--- src/rtl/rca_seq_ctrl_pkg.sv ---
// rtl/rca_seq_ctrl_pkg.sv - shared constants, FSM encoding and index-width helper for rca_seq_ctrl
package rca_seq_ctrl_pkg;

    localparam int SLICE_W = 4;

    typedef enum logic [1:0] {
        ST_IDLE = 2'd0,
        ST_RUN  = 2'd1,
        ST_DONE = 2'd2
    } state_t;

    function automatic int idx_width(input int nslice);
        return (nslice > 1) ? $clog2(nslice) : 1;
    endfunction

endpackage

--- src/rtl/ripple_carry_adder.sv ---
// rtl/ripple_carry_adder.sv - combinational SLICE_W-bit ripple carry adder
module ripple_carry_adder
    import rca_seq_ctrl_pkg::*;
(
    input  logic [SLICE_W-1:0] a,
    input  logic [SLICE_W-1:0] b,
    input  logic               cin,
    output logic [SLICE_W-1:0] sum,
    output logic               carry
);

    logic w_c;

    always_comb begin
        w_c = cin;
        sum = '0;
        for (int i = 0; i < SLICE_W; i++) begin
            sum[i] = a[i] ^ b[i] ^ w_c;
            w_c    = (a[i] & b[i]) | (w_c & (a[i] ^ b[i]));
        end
        carry = w_c;
    end

endmodule

--- src/rtl/rca_seq_ctrl.sv ---
// rtl/rca_seq_ctrl.sv - wide add sequencer over one 4-bit ripple adder, one slice per clock
// Optional subtract mode enabled by macro RCA_SUB_EN.
module rca_seq_ctrl
    import rca_seq_ctrl_pkg::*;
#(
    parameter int DATA_W = 16
) (
    input  logic              clk,
    input  logic              rst_n,
    input  logic              in_valid,
    output logic              in_ready,
    input  logic [DATA_W-1:0] op_a,
    input  logic [DATA_W-1:0] op_b,
    input  logic              cin,
`ifdef RCA_SUB_EN
    input  logic              op_sub,
`endif
    output logic              out_valid,
    input  logic              out_ready,
    output logic [DATA_W-1:0] sum,
    output logic              cout,
    output logic              busy
);

    localparam int NSLICE = DATA_W / SLICE_W;
    localparam int IDX_W  = idx_width(NSLICE);

    generate
        if ((DATA_W % SLICE_W) != 0 || DATA_W < SLICE_W) begin : g_bad_width
            $error("rca_seq_ctrl: DATA_W must be a positive multiple of SLICE_W");
        end
    endgenerate

    state_t              r_state;
    logic [IDX_W-1:0]    r_idx;
    logic                r_carry;
    logic [DATA_W-1:0]   r_a;
    logic [DATA_W-1:0]   r_b;
    logic [DATA_W-1:0]   r_sum;
    logic                r_cout;
    logic                r_in_ready;
    logic                r_out_valid;
    logic                r_busy;
`ifdef RCA_SUB_EN
    logic                r_sub;
`endif

    logic [31:0]         w_base;
    logic [SLICE_W-1:0]  w_a_slice;
    logic [SLICE_W-1:0]  w_b_slice;
    logic [SLICE_W-1:0]  w_slice_sum;
    logic                w_slice_carry;

    assign w_base    = 32'(r_idx) * 32'(SLICE_W);
    assign w_a_slice = r_a[w_base +: SLICE_W];
`ifdef RCA_SUB_EN
    // Two's-complement subtract: invert B here, carry reg was preloaded with 1.
    assign w_b_slice = r_sub ? ~r_b[w_base +: SLICE_W] : r_b[w_base +: SLICE_W];
`else
    assign w_b_slice = r_b[w_base +: SLICE_W];
`endif

    ripple_carry_adder u_adder (
        .a     (w_a_slice),
        .b     (w_b_slice),
        .cin   (r_carry),
        .sum   (w_slice_sum),
        .carry (w_slice_carry)
    );

    always_ff @(posedge clk or negedge rst_n) begin
        if (!rst_n) begin
            r_state     <= ST_IDLE;
            r_idx       <= '0;
            r_carry     <= 1'b0;
            r_a         <= '0;
            r_b         <= '0;
            r_sum       <= '0;
            r_cout      <= 1'b0;
            r_in_ready  <= 1'b1;
            r_out_valid <= 1'b0;
            r_busy      <= 1'b0;
`ifdef RCA_SUB_EN
            r_sub       <= 1'b0;
`endif
        end else begin
            case (r_state)
                ST_IDLE: begin
                    if (in_valid) begin
                        r_a        <= op_a;
                        r_b        <= op_b;
`ifdef RCA_SUB_EN
                        r_sub      <= op_sub;
                        r_carry    <= op_sub ? 1'b1 : cin;
`else
                        r_carry    <= cin;
`endif
                        r_idx      <= '0;
                        r_state    <= ST_RUN;
                        r_in_ready <= 1'b0;
                        r_busy     <= 1'b1;
                    end
                end
                ST_RUN: begin
                    r_sum[w_base +: SLICE_W] <= w_slice_sum;
                    r_carry                  <= w_slice_carry;
                    if (r_idx == IDX_W'(NSLICE - 1)) begin
                        r_idx       <= '0;
                        r_cout      <= w_slice_carry;
                        r_out_valid <= 1'b1;
                        r_state     <= ST_DONE;
                    end else begin
                        r_idx <= r_idx + 1'b1;
                    end
                end
                ST_DONE: begin
                    if (out_ready) begin
                        r_out_valid <= 1'b0;
                        r_busy      <= 1'b0;
                        r_in_ready  <= 1'b1;
                        r_state     <= ST_IDLE;
                    end
                end
                default: begin
                    r_state     <= ST_IDLE;
                    r_in_ready  <= 1'b1;
                    r_out_valid <= 1'b0;
                    r_busy      <= 1'b0;
                end
            endcase
        end
    end

    assign in_ready  = r_in_ready;
    assign out_valid = r_out_valid;
    assign sum       = r_sum;
    assign cout      = r_cout;
    assign busy      = r_busy;

endmodule
--- config.mk ---
export PLATFORM = asap7
export DESIGN_NAME = rca_seq_ctrl
export DESIGN_NICKNAME = d
export VERILOG_FILES = /design/src/rtl/rca_seq_ctrl_pkg.sv /design/src/rtl/ripple_carry_adder.sv /design/src/rtl/rca_seq_ctrl.sv
export SDC_FILE = /design/constraint.sdc
export NUM_CORES = 1
export LEC_CHECK = 0
export ABC_AREA = 0
export BUFFER_PORTS_ARGS = -buffer_cell BUFx2_ASAP7_75t_R
export CAP_MARGIN = 20
export CORE_MARGIN = 1.5
export CORE_UTILIZATION = 56
export CORNER = BC
export DETAILED_ROUTE_END_ITERATION = 10
export GPL_ROUTABILITY_DRIVEN = 0
export PLACE_DENSITY = 0.91
export SETUP_SLACK_MARGIN = 50.0
export SKIP_CTS_REPAIR_TIMING = 1
export SLEW_MARGIN = 10
export SYNTH_ARGS = -nofsm -noshare
export SYNTH_HDL_FRONTEND = slang
export SYNTH_SLANG_ARGS = --single-unit
export TNS_END_PERCENT = 20
--- constraint.sdc ---
# times in ps, capacitances in fF
create_clock -name clk -period 410 [get_ports clk]
set_input_delay 20.5 -clock clk [delete_from_list [all_inputs] [get_ports clk]]
set_output_delay 20.5 -clock clk [all_outputs]
set_load 1 [all_outputs]
==> metrics.md, run 1 <==
| Metric | Value |
|---|---|
| Outcome | `finished, final reports clean` |
| Layout area overhead | `32.8%` |
| Fmax | `between 2 and 3 GHz` |
| TritonCTS sink count | `57` |
| CP Data Arrival Time | `366 ps` |
| Maximum ir drop on the vdd rail | `6560 uV` |
| CP Cell Sequence | `BUFx3 > INVx1 > OA211x2 > NOR2x1 > FAx1 > FAx1 > INVx1 > FAx1 > INVx1 > FAx1 > BUFx3 > AND5x1 > AOI21x1` |
| Psw | `0.000543 W` |
| CTS tree | `built` |
| CP endpoint kind | `register` |
| Flop pwr share | `34.2%` |
| RSZ-0062 raised after global routing | `no` |
| Port Buf Inserts | `56` |
| WP data required | `about 440 ps` |
| Mean routed wirelength per cell | `1.69 um` |
| Clock Latency Late Sink | `45 ps` |
| CP max-delay cell | `OA211x2` |
| Critical Path Most Common Cell | `FAx1` |
| # rows | `31` |
| Placed Cells | `442` |
| Worst path bufs/invs | `5` |
| Die Span Y | `11.7 um` |
| Final std cells w/o fill | `525` |
| Global Route Usage Sum | `7.18%` |
| M3 wire len | `485 um` |
| Syn Area/Cell | `0.149 sq um` |
| Core area | `71.9 sq um` |
| Largest family of logic cells by synthesized area | `compound AO/OA/AOI/OAI gates` |
| Xor and xnor area share after synthesis | `0%` |
| Final #Nets | `between 400 and 500` |
| Largest fanout on the critical path | `15` |
| Area share of fa/ha/maj cells after synthesis | `under 10%` |
| Logic pwr share | `52.2%` |
| Commonest cells after routing, fill and taps aside | `BUFx2, DFFASRHQNx1, TIEHIx1` |
| Skew final | `around 3.8 ps` |
| Clock tree buffer depth | `2` |
| Cells after Synth | `282` |
| Num CTS Buffers | `9` |
| Proportion of layout cells with a drive suffix above 1 | `36.3%` |
| Crit path max-delay family | `buffers and inverters` |
| Largest stage delay on the critical path | `42 ps` |
| Fin Setup TNS | `0 ps` |
| CP startpoint kind | `register` |
| Post-synthesis simple-gate area fraction | `18.4%` |
| Final min period | `336 ps` |
| Yosys warnings | `1` |
| Vias per Instance | `around 6.1` |
| Slew Limit Fails | `0` |
| Seq cells post-synth | `57` |
| M4 Routed Length | `89 um` |
| Pwr dens | `24400 mW/mm^2` |
| Overflow after GRT | `0` |
| Sequential element share of the synthesized area | `51.6%` |
| M2 wire length | `approximately 280 um` |
| Compound-cell area share of the yosys netlist | `19.5%` |
| Worst Hold Class | `input pin to register` |
| TritonRoute pass-1 iters | `4` |
| Residual DRC | `0` |
| Syn Std Cell Area | `41.9 sq um` |
| Final Hold Fails | `0` |
| Antenna viol nets, final | `0` |
| Synth unique cells | `28` |
| Initial Utilization | `between 50% and 60%` |
| Vias in the first global route | `2670` |
| Sw Ratio | `around two fifths` |
| Clock Root Buffer | `BUFx2` |
| Vias | `3221` |
| Int Pwr | `0.000812 W` |
| Clock Pin Slew Worst Setup and Hold Paths | `22 ps` |
| Number of DRC markers in iteration 0 | `109` |
| Largest net degree at the start of global routing | `65` |
| Clock power frac | `13.6%` |
| Drt total wl | `889 um` |
| Die ar. | `136 sq um` |
| Most common cell after layout, fill and taps aside | `BUFx2` |
| Leakage power | `25.6 nW` |
| CTS H-tree depth | `3` |
| Worst Max-Slew Pin Slew | `between 150 and 200 ps` |
| Die width | `between 10 and 15 um` |
| Detailed placer's ending HPWL | `583 um` |
| WS Path Type | `register to register` |
| First-pass GRT wire length | `1.28 mm` |
| Crit share post-route | `82.0%` |
| Max cap viols | `0` |
| Final setup fails | `0` |
| Slew headroom | `40.9%` |
| # IOs | `57` |
| Diode count | `0` |
## routing by layer
layer  track usage, %  vias up  share of wire [%]
M7                  0        -                  0
M6                  0        0                  0
M5               2.82        0                3.8
M4               2.94       35                 10
M3               14.1      228                 55
M2               15.4     1741                 31
M1                  -     1217                  -
## registers in the layout, summed over array words and instances (netlist names)
signal,cells
in_ready,1
r_b,16
out_valid,1
r_carry,1
r_state,2
r_a,16
r_idx,2
cout,1
sum,16
busy,1
## worst reg2reg max path, stage delays in order, from the launching register on
cell	delay, ps
DFFASRHQNx1	42
BUFx3	23
INVx1	32
OA211x2	43
NOR2x1	13
FAx1	20
FAx1	21
INVx1	12
FAx1	17
INVx1	14
FAx1	37
BUFx3	19
AND5x1	20
AOI21x1	10
## area by class of cell
cell class	count	area, sq um
Clock buffer	16	1.90
Fill cell	324	16.2
Inverter	40	1.82
Multi-Input combinational cell	167	16.7
Sequential cell	57	21.6
Tap cell	62	1.81
Tie cell	57	2.49
Timing Repair Buffer	126	9.30
## power groups by stage
stage / clock (W) / combinational [W] / sequential [W]
4_1_cts: 0.000183 / 0.000669 / 0.000463
2_1_floorplan: 0 / 0.000596 / 0.000446
6_report: 0.000184 / 0.000708 / 0.000464
3_3_place_gp: 0 / 0.000653 / 0.000468
5_1_grt: 0.000191 / 0.000738 / 0.000470
3_5_place_dp: 0 / 0.000667 / 0.000470
## metrics by stage
step	area, sq um	util, %	total power [W]	setup slack [ps]	hold slack [ps]
after floorplan	44.4	-	0.00104	94.9	-5.29
after global placement	48.9	68.0	0.00112	72.9	35.2
after detailed placement	48.9	68.0	0.00114	68.7	35.4
after CTS	50.8	70.6	0.00132	63.5	-14.8
after global routing	55.7	77.5	0.00140	62.5	0.589
final	55.7	77.5	0.00136	74.0	2.83
## path summary, 6_finish.rpt
path,from,slack (ps),depth (start not counted),end
worst max-delay path,r_idx[1],74,13,sum[11]
worst min register to register,sum[2],40,1,sum[2]
min in group asynchronous,rst_n,11,1,cout
max in group asynchronous,rst_n,338,1,in_ready
worst max register to register,r_idx[1],74,13,sum[11]
worst min-delay path,out_ready,3,4,r_state[1]
## cell usage after synthesis (all sizes together)
master	count	share of area [%]
AO21	46	9.7
BUF	17	4.1
AOI21	13	3.6
AND4	4	0.97
AND5	4	1.1
FA	4	1.9
TIEHI	1	0.10
OR2	7	1.5
DFFASRHQN	57	52
AO22	1	0.31
NOR3	1	0.70
INV	40	4.3
AND3	13	2.7
OR4	2	0.56
NAND2	13	2.9
AO32	3	0.84
OA211	10	2.8
AND2	1	0.35
AO221	1	0.35
NOR2	36	7.5
OR3	1	0.21
OAI21	7	1.9
## cell families (layout without fill, tap and decap cells)
group	after synthesis	in the layout
buf+inv	57	182
compound gates	81	81
other cells	1	57
flops	57	57
fa+ha+maj	4	4
simple gates	82	82
Power figures use the tool's default switching activity.
==> run 2, diff against run 1 <==
Settings changed: CORE_UTILIZATION 56 to 51, PLACE_DENSITY 0.91 to 0.88.
Clock period 410 ps to 293 ps, I/O delays scaled along.
==> run 2 against run 1 <==
  * Power up 46%
  * Worst hold slack better by 0.70 ps
  * Non-clock buffer count up 19
  * Cell count up 4.2%
  * Cell area up 3.3%
  * Critical endpoint unchanged
  * Highest routed layer unchanged
  * Clock skew up 0.88 ps
  * Count of clock-buffer cells in the layout down 1
  * Utilization down 5.9 points
  * Via count up 2.8%
  * Global-route usage down 0.38 points
  * Largest cell class unchanged
==> metrics.md, run 2 (synthesis results as in run 1) <==
| Metric | Value |
|---|---|
| Outcome | `finished, final reports clean (unchanged)` |
| CP Launch Point | `r_idx[0] (was r_idx[1])` |
| Worst Hold Class | `input pin to register (unchanged)` |
| Vias | `3311 (was 3221)` |
| Overflow after GRT | `0 (unchanged)` |
| WP data required | `323 ps (was 440 ps)` |
| Reg2reg end | `sum[11] (unchanged)` |
| Pwr dens | `34500 mW/mm^2 (was 24400 mW/mm^2)` |
| Detailed placer's ending HPWL | `609 um (was 583 um)` |
| Flop pwr share | `32.0% (was 34.2%)` |
| M2 wire length | `309 um (was 280 um)` |
| Die width | `12.1 um (was 11.7 um)` |
| Final Hold Fails | `0 (unchanged)` |
| Commonest cells after routing, fill and taps aside | `BUFx2, DFFASRHQNx1, TIEHIx1 (unchanged)` |
| Maximum ir drop on the vdd rail | `9480 uV (was 6560 uV)` |
| Reg2Reg Depth | `13 (unchanged)` |
| Die Span Y | `12.1 um (was 11.7 um)` |
| Most common cell after layout, fill and taps aside | `BUFx2 (unchanged)` |
| Antenna viol nets, final | `0 (unchanged)` |
| Global Route Usage Sum | `6.80% (was 7.18%)` |
| M3 wire len | `456 um (was 485 um)` |
| Vias per Instance | `6.05 (was 6.14)` |
| CP Data Arrival Time | `320 ps (was 366 ps)` |
| CTS tree | `built (unchanged)` |
| Mean routed wirelength per cell | `1.61 um (was 1.69 um)` |
| Power, Total | `0.00198 W (was 0.00136 W)` |
| Clock tree buffer depth | `2 (unchanged)` |
| Reg-to-Reg Start | `r_idx[0] (was r_idx[1])` |
| Number of DRC markers in iteration 0 | `93 (was 109)` |
| CTS H-tree depth | `3 (unchanged)` |
| TritonRoute pass-1 iters | `4 (unchanged)` |
| # rows | `33 (was 31)` |
| Diode count | `0 (unchanged)` |
| Proportion of layout cells with a drive suffix above 1 | `39.1% (was 36.3%)` |
| Residual DRC | `0 (unchanged)` |
| Initial Utilization | `52.2% (was 58.3%)` |
| Clock power frac | `12.9% (was 13.6%)` |
| Clock Latency Late Sink | `45 ps (about the same)` |
| CP max-delay cell | `DFFASRHQNx1 (was OA211x2)` |
| Drt total wl | `883 um (was 889 um)` |
| Hold path start | `in_valid (was out_ready)` |
| Pre-CTS WS | `-11.2 ps (was 68.7 ps)` |
| Slew headroom | `64.3% (was 40.9%)` |
| Critical Path Most Common Cell | `FAx1 (unchanged)` |
| Worst setup margin | `3.86 ps (was 74.0 ps)` |
| CP endpoint kind | `register (unchanged)` |
| Layout area overhead | `37.3% (was 32.8%)` |
| CP Cell Sequence | `BUFx3 > NAND2x1 > OA211x2 > NOR2x2 > FAx1 > FAx1 > INVx1 > FAx1 > INVx1 > FAx1 > BUFx3 > AND5x1 > AOI21x1 (was BUFx3 > INVx1 > OA211x2 > NOR2x1 > FAx1 > FAx1 > INVx1 > FAx1 > INVx1 > FAx1 > BUFx3 > AND5x1 > AOI21x1)` |
| RSZ-0062 raised after global routing | `yes (was no)` |
| Psw | `0.000772 W (was 0.000543 W)` |
| Final min period | `289 ps (was 336 ps)` |
| Logic pwr share | `55.1% (was 52.2%)` |
| # IOs | `57 (unchanged)` |
| Sw Ratio | `38.9% (was 40.1%)` |
| Final core utilization | `71.6% (was 77.5%)` |
| M4 Routed Length | `83 um (was 89 um)` |
| R2r setup slk | `4 ps (was 74 ps)` |
| Clock Root Buffer | `BUFx2 (unchanged)` |
| Largest stage delay on the critical path | `48 ps (was 42 ps)` |
| Final #Nets | `518 (was 499)` |
| Worst Max-Slew Pin Slew | `114 ps (was 189 ps)` |
| Leakage power | `27.1 nW (was 25.6 nW)` |
| Crit path to | `sum[11] (unchanged)` |
| Slew Limit Fails | `0 (unchanged)` |
| Final setup fails | `0 (unchanged)` |
| Num CTS Buffers | `9 (unchanged)` |
| Placed Cells | `457 (was 442)` |
| CP startpoint kind | `register (unchanged)` |
| Cell Area, Placed | `50.1 sq um (was 48.9 sq um)` |
| Core area | `80.4 sq um (was 71.9 sq um)` |
| Largest fanout on the critical path | `5 (was 15)` |
| Final std cells w/o fill | `547 (was 525)` |
| Port Buf Inserts | `56 (unchanged)` |
| Vias in the first global route | `2675 (was 2670)` |
| First-pass GRT wire length | `1.31 mm (was 1.28 mm)` |
| Max cap viols | `0 (unchanged)` |
| Die ar. | `146 sq um (was 136 sq um)` |
| Clock Pin Slew Worst Setup and Hold Paths | `23 ps (was 22 ps)` |
| Fmax | `3.46 GHz (was 2.98 GHz)` |
| WS Path Type | `register to register (unchanged)` |
| TritonCTS sink count | `57 (unchanged)` |
| Final instance area | `57.5 sq um (was 55.7 sq um)` |
| Int Pwr | `0.00121 W (was 0.000812 W)` |
| Crit share post-route | `98.7% (was 82.0%)` |
| Skew final | `4.66 ps (was 3.78 ps)` |
| Largest net degree at the start of global routing | `56 (was 65)` |
run 2: cell types whose count changed in the layout (fill, tap and decap cells not counted), moves of 2 or more:
| cell | delta |
|---|---|
| BUFx2 | +4 |
| BUFx12 | +2 |
| BUFx8 | -3 |
| BUFx6f | +2 |
| BUFx3 | +13 |
run 2: worst min-delay path by stage:
stage                  to  slack (ps)  cells past startpoint
6_report       r_state[0]           4                      4
5_1_grt           r_a[12]           2                      4
4_1_cts            r_a[7]         -20                      2
3_5_place_dp       r_a[2]          30                      2
3_3_place_gp      r_a[15]          29                      2
2_1_floorplan    in_ready         -11                      0
run 2: per-stage QoR:
step	hold slack, ps	setup TNS [ps]
final	3.54	0
after global routing	1.77	-20.7
after CTS	-20.2	-46.3
after detailed placement	29.6	-31.8
after global placement	29.4	-13.0
after floorplan	-11.1	-48.0
run 2: cell type report:
class                      count  area (sq um)
inverter                      40          1.84
sequential                    57          21.6
tap                           66          1.92
tie                           57          2.49
multi-input combinational    167          16.8
timing repair buffer         145          11.0
fill                         393          22.8
clock buffer                  15          1.84
run 2: layer usage:
layer  share of wire [%]  global-route usage [%]  up-vias
M7                     0                       0        -
M1                     -                       -     1253
M6                     0                       0        0
M5                   3.7                    3.06        0
M2                    35                    15.3     1807
M3                    52                    12.7      213
M4                   9.4                    2.57       38
run 2: power groups by stage:
stage                     clock network, W  registers, W  logic (W)
after CTS                         0.000257      0.000636    0.00103
after global placement                   0      0.000643    0.00101
final                             0.000256      0.000635    0.00109
after floorplan                          0      0.000625   0.000838
after global routing              0.000265      0.000644    0.00114
after detailed placement                 0      0.000645    0.00102
run 2: critical path, delay by kind of cell (launching register included):
kind,cells,cell delay [ps]
AND/OR/NAND/NOR,3,32
flip-flops,1,48
adder cells (fa/ha/maj),4,92
AO/OA/AOI/OAI,2,39
buffers and inverters,4,63
==> run 3, diff against run 2 <==
Settings changed: PLACE_DENSITY 0.88 to unset, PLACE_DENSITY_LB_ADDON set to 0.15, SYNTH_HIERARCHICAL set to 1, SYNTH_MINIMUM_KEEP_SIZE set to 0, TNS_END_PERCENT 20 to unset.
==> run 3 against run 2 <==
  * The run now ends with setup timing unresolved
  * Flip-flop and latch count is the same
  * Non-clock buffer count shrank 2
  * Synthesized cell count grew 1.4%
  * Critical endpoint is now sum[3]
  * Largest cell class unchanged
  * Largest power group unchanged
==> metrics.md, run 3 <==
| Metric | Value |
|---|---|
| Clock Root Buffer | `BUFx2 (unchanged)` |
| Final #Nets | `519 (was 518)` |
| CP Data Arrival Time | `344 ps (was 320 ps)` |
| Xor and xnor area share after synthesis | `0% (unchanged)` |
| Overflow after GRT | `0 (unchanged)` |
| Commonest cells after routing, fill and taps aside | `BUFx2, DFFASRHQNx1, TIEHIx1 (unchanged)` |
| First-pass GRT wire length | `1.28 mm (was 1.31 mm)` |
| Final min period | `313 ps (was 289 ps)` |
| Cell taking the most area after synthesis | `DFFASRHQNx1 (unchanged)` |
| Skew final | `3.76 ps (was 4.66 ps)` |
| Largest fanout on the critical path | `6 (was 5)` |
| Worst setup margin | `-20.2 ps (was 3.86 ps)` |
| Number of DRC markers in iteration 0 | `85 (was 93)` |
| Global Route Usage Sum | `6.59% (was 6.80%)` |
| Clock Pin Slew Worst Setup and Hold Paths | `22 ps (was 23 ps)` |
| Die Span Y | `12.1 um (about the same)` |
| Sequential element share of the synthesized area | `50.7% (was 51.6%)` |
| Proportion of layout cells with a drive suffix above 1 | `45.1% (was 39.1%)` |
| Max cap viols | `0 (unchanged)` |
| CP max-delay cell | `DFFASRHQNx1 (unchanged)` |
| Count leader, synth | `DFFASRHQNx1 (unchanged)` |
| Layout fillers | `440 (was 393)` |
| Largest stage delay on the critical path | `47 ps (was 48 ps)` |
| Leakage power | `26.9 nW (was 27.1 nW)` |
| CTS tree | `built (unchanged)` |
| Syn Std Cell Area | `42.6 sq um (was 41.9 sq um)` |
| Hold Path Stages | `4 (unchanged)` |
| Cells after Synth | `286 (was 282)` |
| Layout area overhead | `34.5% (was 37.3%)` |
| CP endpoint kind | `register (unchanged)` |
| M4 Routed Length | `67 um (was 83 um)` |
| Post-synthesis simple-gate area fraction | `17.1% (was 18.4%)` |
| Slew Limit Fails | `0 (unchanged)` |
| M2 wire length | `318 um (was 309 um)` |
| Share of the synthesized area in the top cell type | `50.7% (was 51.6%)` |
| Largest net degree at the start of global routing | `51 (was 56)` |
| # IOs | `57 (unchanged)` |
| Worst Max-Slew Pin Slew | `143 ps (was 114 ps)` |
| Vias per Instance | `5.85 (was 6.05)` |
| Final core utilization | `70.5% (was 71.6%)` |
| FFs w/ async S/R, synth | `100% (unchanged)` |
| Pwr dens | `34200 mW/mm^2 (was 34500 mW/mm^2)` |
| Worst Hold Class | `input pin to register (unchanged)` |
| Final setup fails | `4 (was 0)` |
| CTS H-tree depth | `3 (unchanged)` |
| Maximum ir drop on the vdd rail | `9190 uV (was 9480 uV)` |
| Vias in the first global route | `2723 (was 2675)` |
| M3 wire len | `414 um (was 456 um)` |
| Most common cell after layout, fill and taps aside | `BUFx2 (unchanged)` |
| Worst path bufs/invs | `5 (was 4)` |
| Largest family of logic cells by synthesized area | `compound AO/OA/AOI/OAI gates (unchanged)` |
| Syn Area/Cell | `0.149 sq um (about the same)` |
| Failing checks | `setup timing` |
| Reg2Reg Depth | `14 (was 13)` |
| Residual DRC | `0 (unchanged)` |
| Mean routed wirelength per cell | `1.54 um (was 1.61 um)` |
| Detailed placer's ending HPWL | `580 um (was 609 um)` |
| Compound-cell area share of the yosys netlist | `19.7% (was 19.5%)` |
| Top cells by count, synth | `DFFASRHQNx1, INVx1, NOR2x1 (was DFFASRHQNx1, AO21x1, INVx1)` |
| CP startpoint kind | `register (unchanged)` |
| Final Hold Fails | `0 (unchanged)` |
| Antenna viol nets, final | `0 (unchanged)` |
| TritonRoute pass-1 iters | `6 (was 4)` |
| Area share of fa/ha/maj cells after synthesis | `1.92% (was 1.95%)` |
| Largest cells by area after synthesis | `DFFASRHQNx1, NOR2x1, AO21x2 (was DFFASRHQNx1, AO21x1, NOR2x1)` |
| Slew headroom | `55.2% (was 64.3%)` |
| Clock Latency Late Sink | `44 ps (was 45 ps)` |
| Fmax | `3.19 GHz (was 3.46 GHz)` |
| WP data required | `323 ps (about the same)` |
| Initial Utilization | `52.4% (was 52.2%)` |
| TritonCTS sink count | `57 (unchanged)` |
| Diode count | `0 (unchanged)` |
| CP Cell Sequence | `BUFx3 > NAND2x1 > OA211x2 > AO21x1 > FAx1 > INVx3 > FAx1 > INVx3 > FAx1 > INVx3 > FAx1 > INVx3 > AND4x1 > AO21x1 (was BUFx3 > NAND2x1 > OA211x2 > NOR2x2 > FAx1 > FAx1 > INVx1 > FAx1 > INVx1 > FAx1 > BUFx3 > AND5x1 > AOI21x1)` |
| Cell Area, Placed | `50.5 sq um (was 50.1 sq um)` |
| Crit share post-route | `107% (was 98.7%)` |
| Yosys warnings | `33 (was 1)` |
| Clock tree buffer depth | `2 (unchanged)` |
| Final instance area | `57.3 sq um (was 57.5 sq um)` |
| Outcome | `complete, but fails checks (was finished, final reports clean)` |
| Vias | `3212 (was 3311)` |
| # rows | `33 (unchanged)` |
| Die ar. | `147 sq um (was 146 sq um)` |
| RSZ-0062 raised after global routing | `yes (unchanged)` |
| Core area | `81.3 sq um (was 80.4 sq um)` |
| Port Buf Inserts | `56 (unchanged)` |
| WS Path Type | `register to register (unchanged)` |
| Dominant synthesized flop cell | `DFFASRHQNx1 (unchanged)` |
| Seq cells post-synth | `57 (unchanged)` |
| Fin Setup TNS | `-70.5 ps (was 0 ps)` |
| Synth unique cells | `28 (unchanged)` |
| Num CTS Buffers | `9 (unchanged)` |
| Crit path max-delay family | `adder cells (unchanged)` |
| R2r setup slk | `-20 ps (was 4 ps)` |
| Drt total wl | `843 um (was 883 um)` |
| Die width | `12.1 um (about the same)` |
| Critical path depth | `14 (was 13)` |
## run 3: cell count changes in the layout (fill, tap and decap cells not counted), sizes merged, moves of 3 or more
| cell | change |
|---|---|
| AO21 | +11 |
| AND5 | -4 |
| AOI21 | -13 |
| INV | +3 |
| OR5 | +4 |
| OA21 | +4 |
## run 3: logic make-up after synthesis
family / after synthesis
other: 1
AO/OA/AOI/OAI: 83
buffers and inverters: 61
flip-flops: 57
AND/OR/NAND/NOR: 80
adder cells (fa/ha/maj): 4
## run 3: area by class of cell
class                           count  area, sq um  area share (%)
Tap cell                           66         1.92            3.36
Clock buffer                       16         1.85            3.23
Multi-Input combinational cell    167         16.5            28.8
Sequential cell                    57         21.6            37.7
Timing Repair Buffer              143         10.8            18.9
Tie cell                           57         2.49            4.35
Inverter                           43         2.11            3.69
## run 3: worst paths after layout
path                          start         end
hold / removal             in_valid  r_state[0]
setup reg to reg           r_idx[0]      sum[3]
hold reg to reg             sum[15]     sum[15]
max in group asynchronous     rst_n      r_b[7]
min in group asynchronous     rst_n      sum[6]
setup / recovery           r_idx[0]      sum[3]
## run 3: routing by layer
metal  global-route usage (%)  part of all wire (%)  vias up
M1                          -                     -     1257
M2                       14.7                    38     1734
M3                       12.4                    49      180
M4                       2.43                   7.9       41
M5                       2.92                   5.0        0
M6                          0                     0        0
M7                          0                     0        -
## run 3: report_power, final
part | leakage, nW | switching [W] | internal, W
registers | 6.56 | 0.000100 | 0.000501
clock network | 1.47 | 0.000102 | 0.000148
logic | 18.9 | 0.000558 | 0.000554
total | 26.9 | 0.000760 | 0.00120
## run 3: stage by stage
step	power, W	hold WS (ps)	setup WS (ps)	instances
6_report	0.00196	4.03	-20.2	549
5_1_grt	0.00204	1.56	-30.9	549
4_1_cts	0.00195	-21.1	-27.4	481
3_5_place_dp	0.00170	29.7	-23.7	465
3_3_place_gp	0.00169	29.4	-20.2	465
2_1_floorplan	0.00155	-11.1	-33.8	342
## run 3: worst min-delay path, stage by stage
cell	delay, ps
BUFx2	10
BUFx2	16
OAI21x1	13
NOR2x1	8
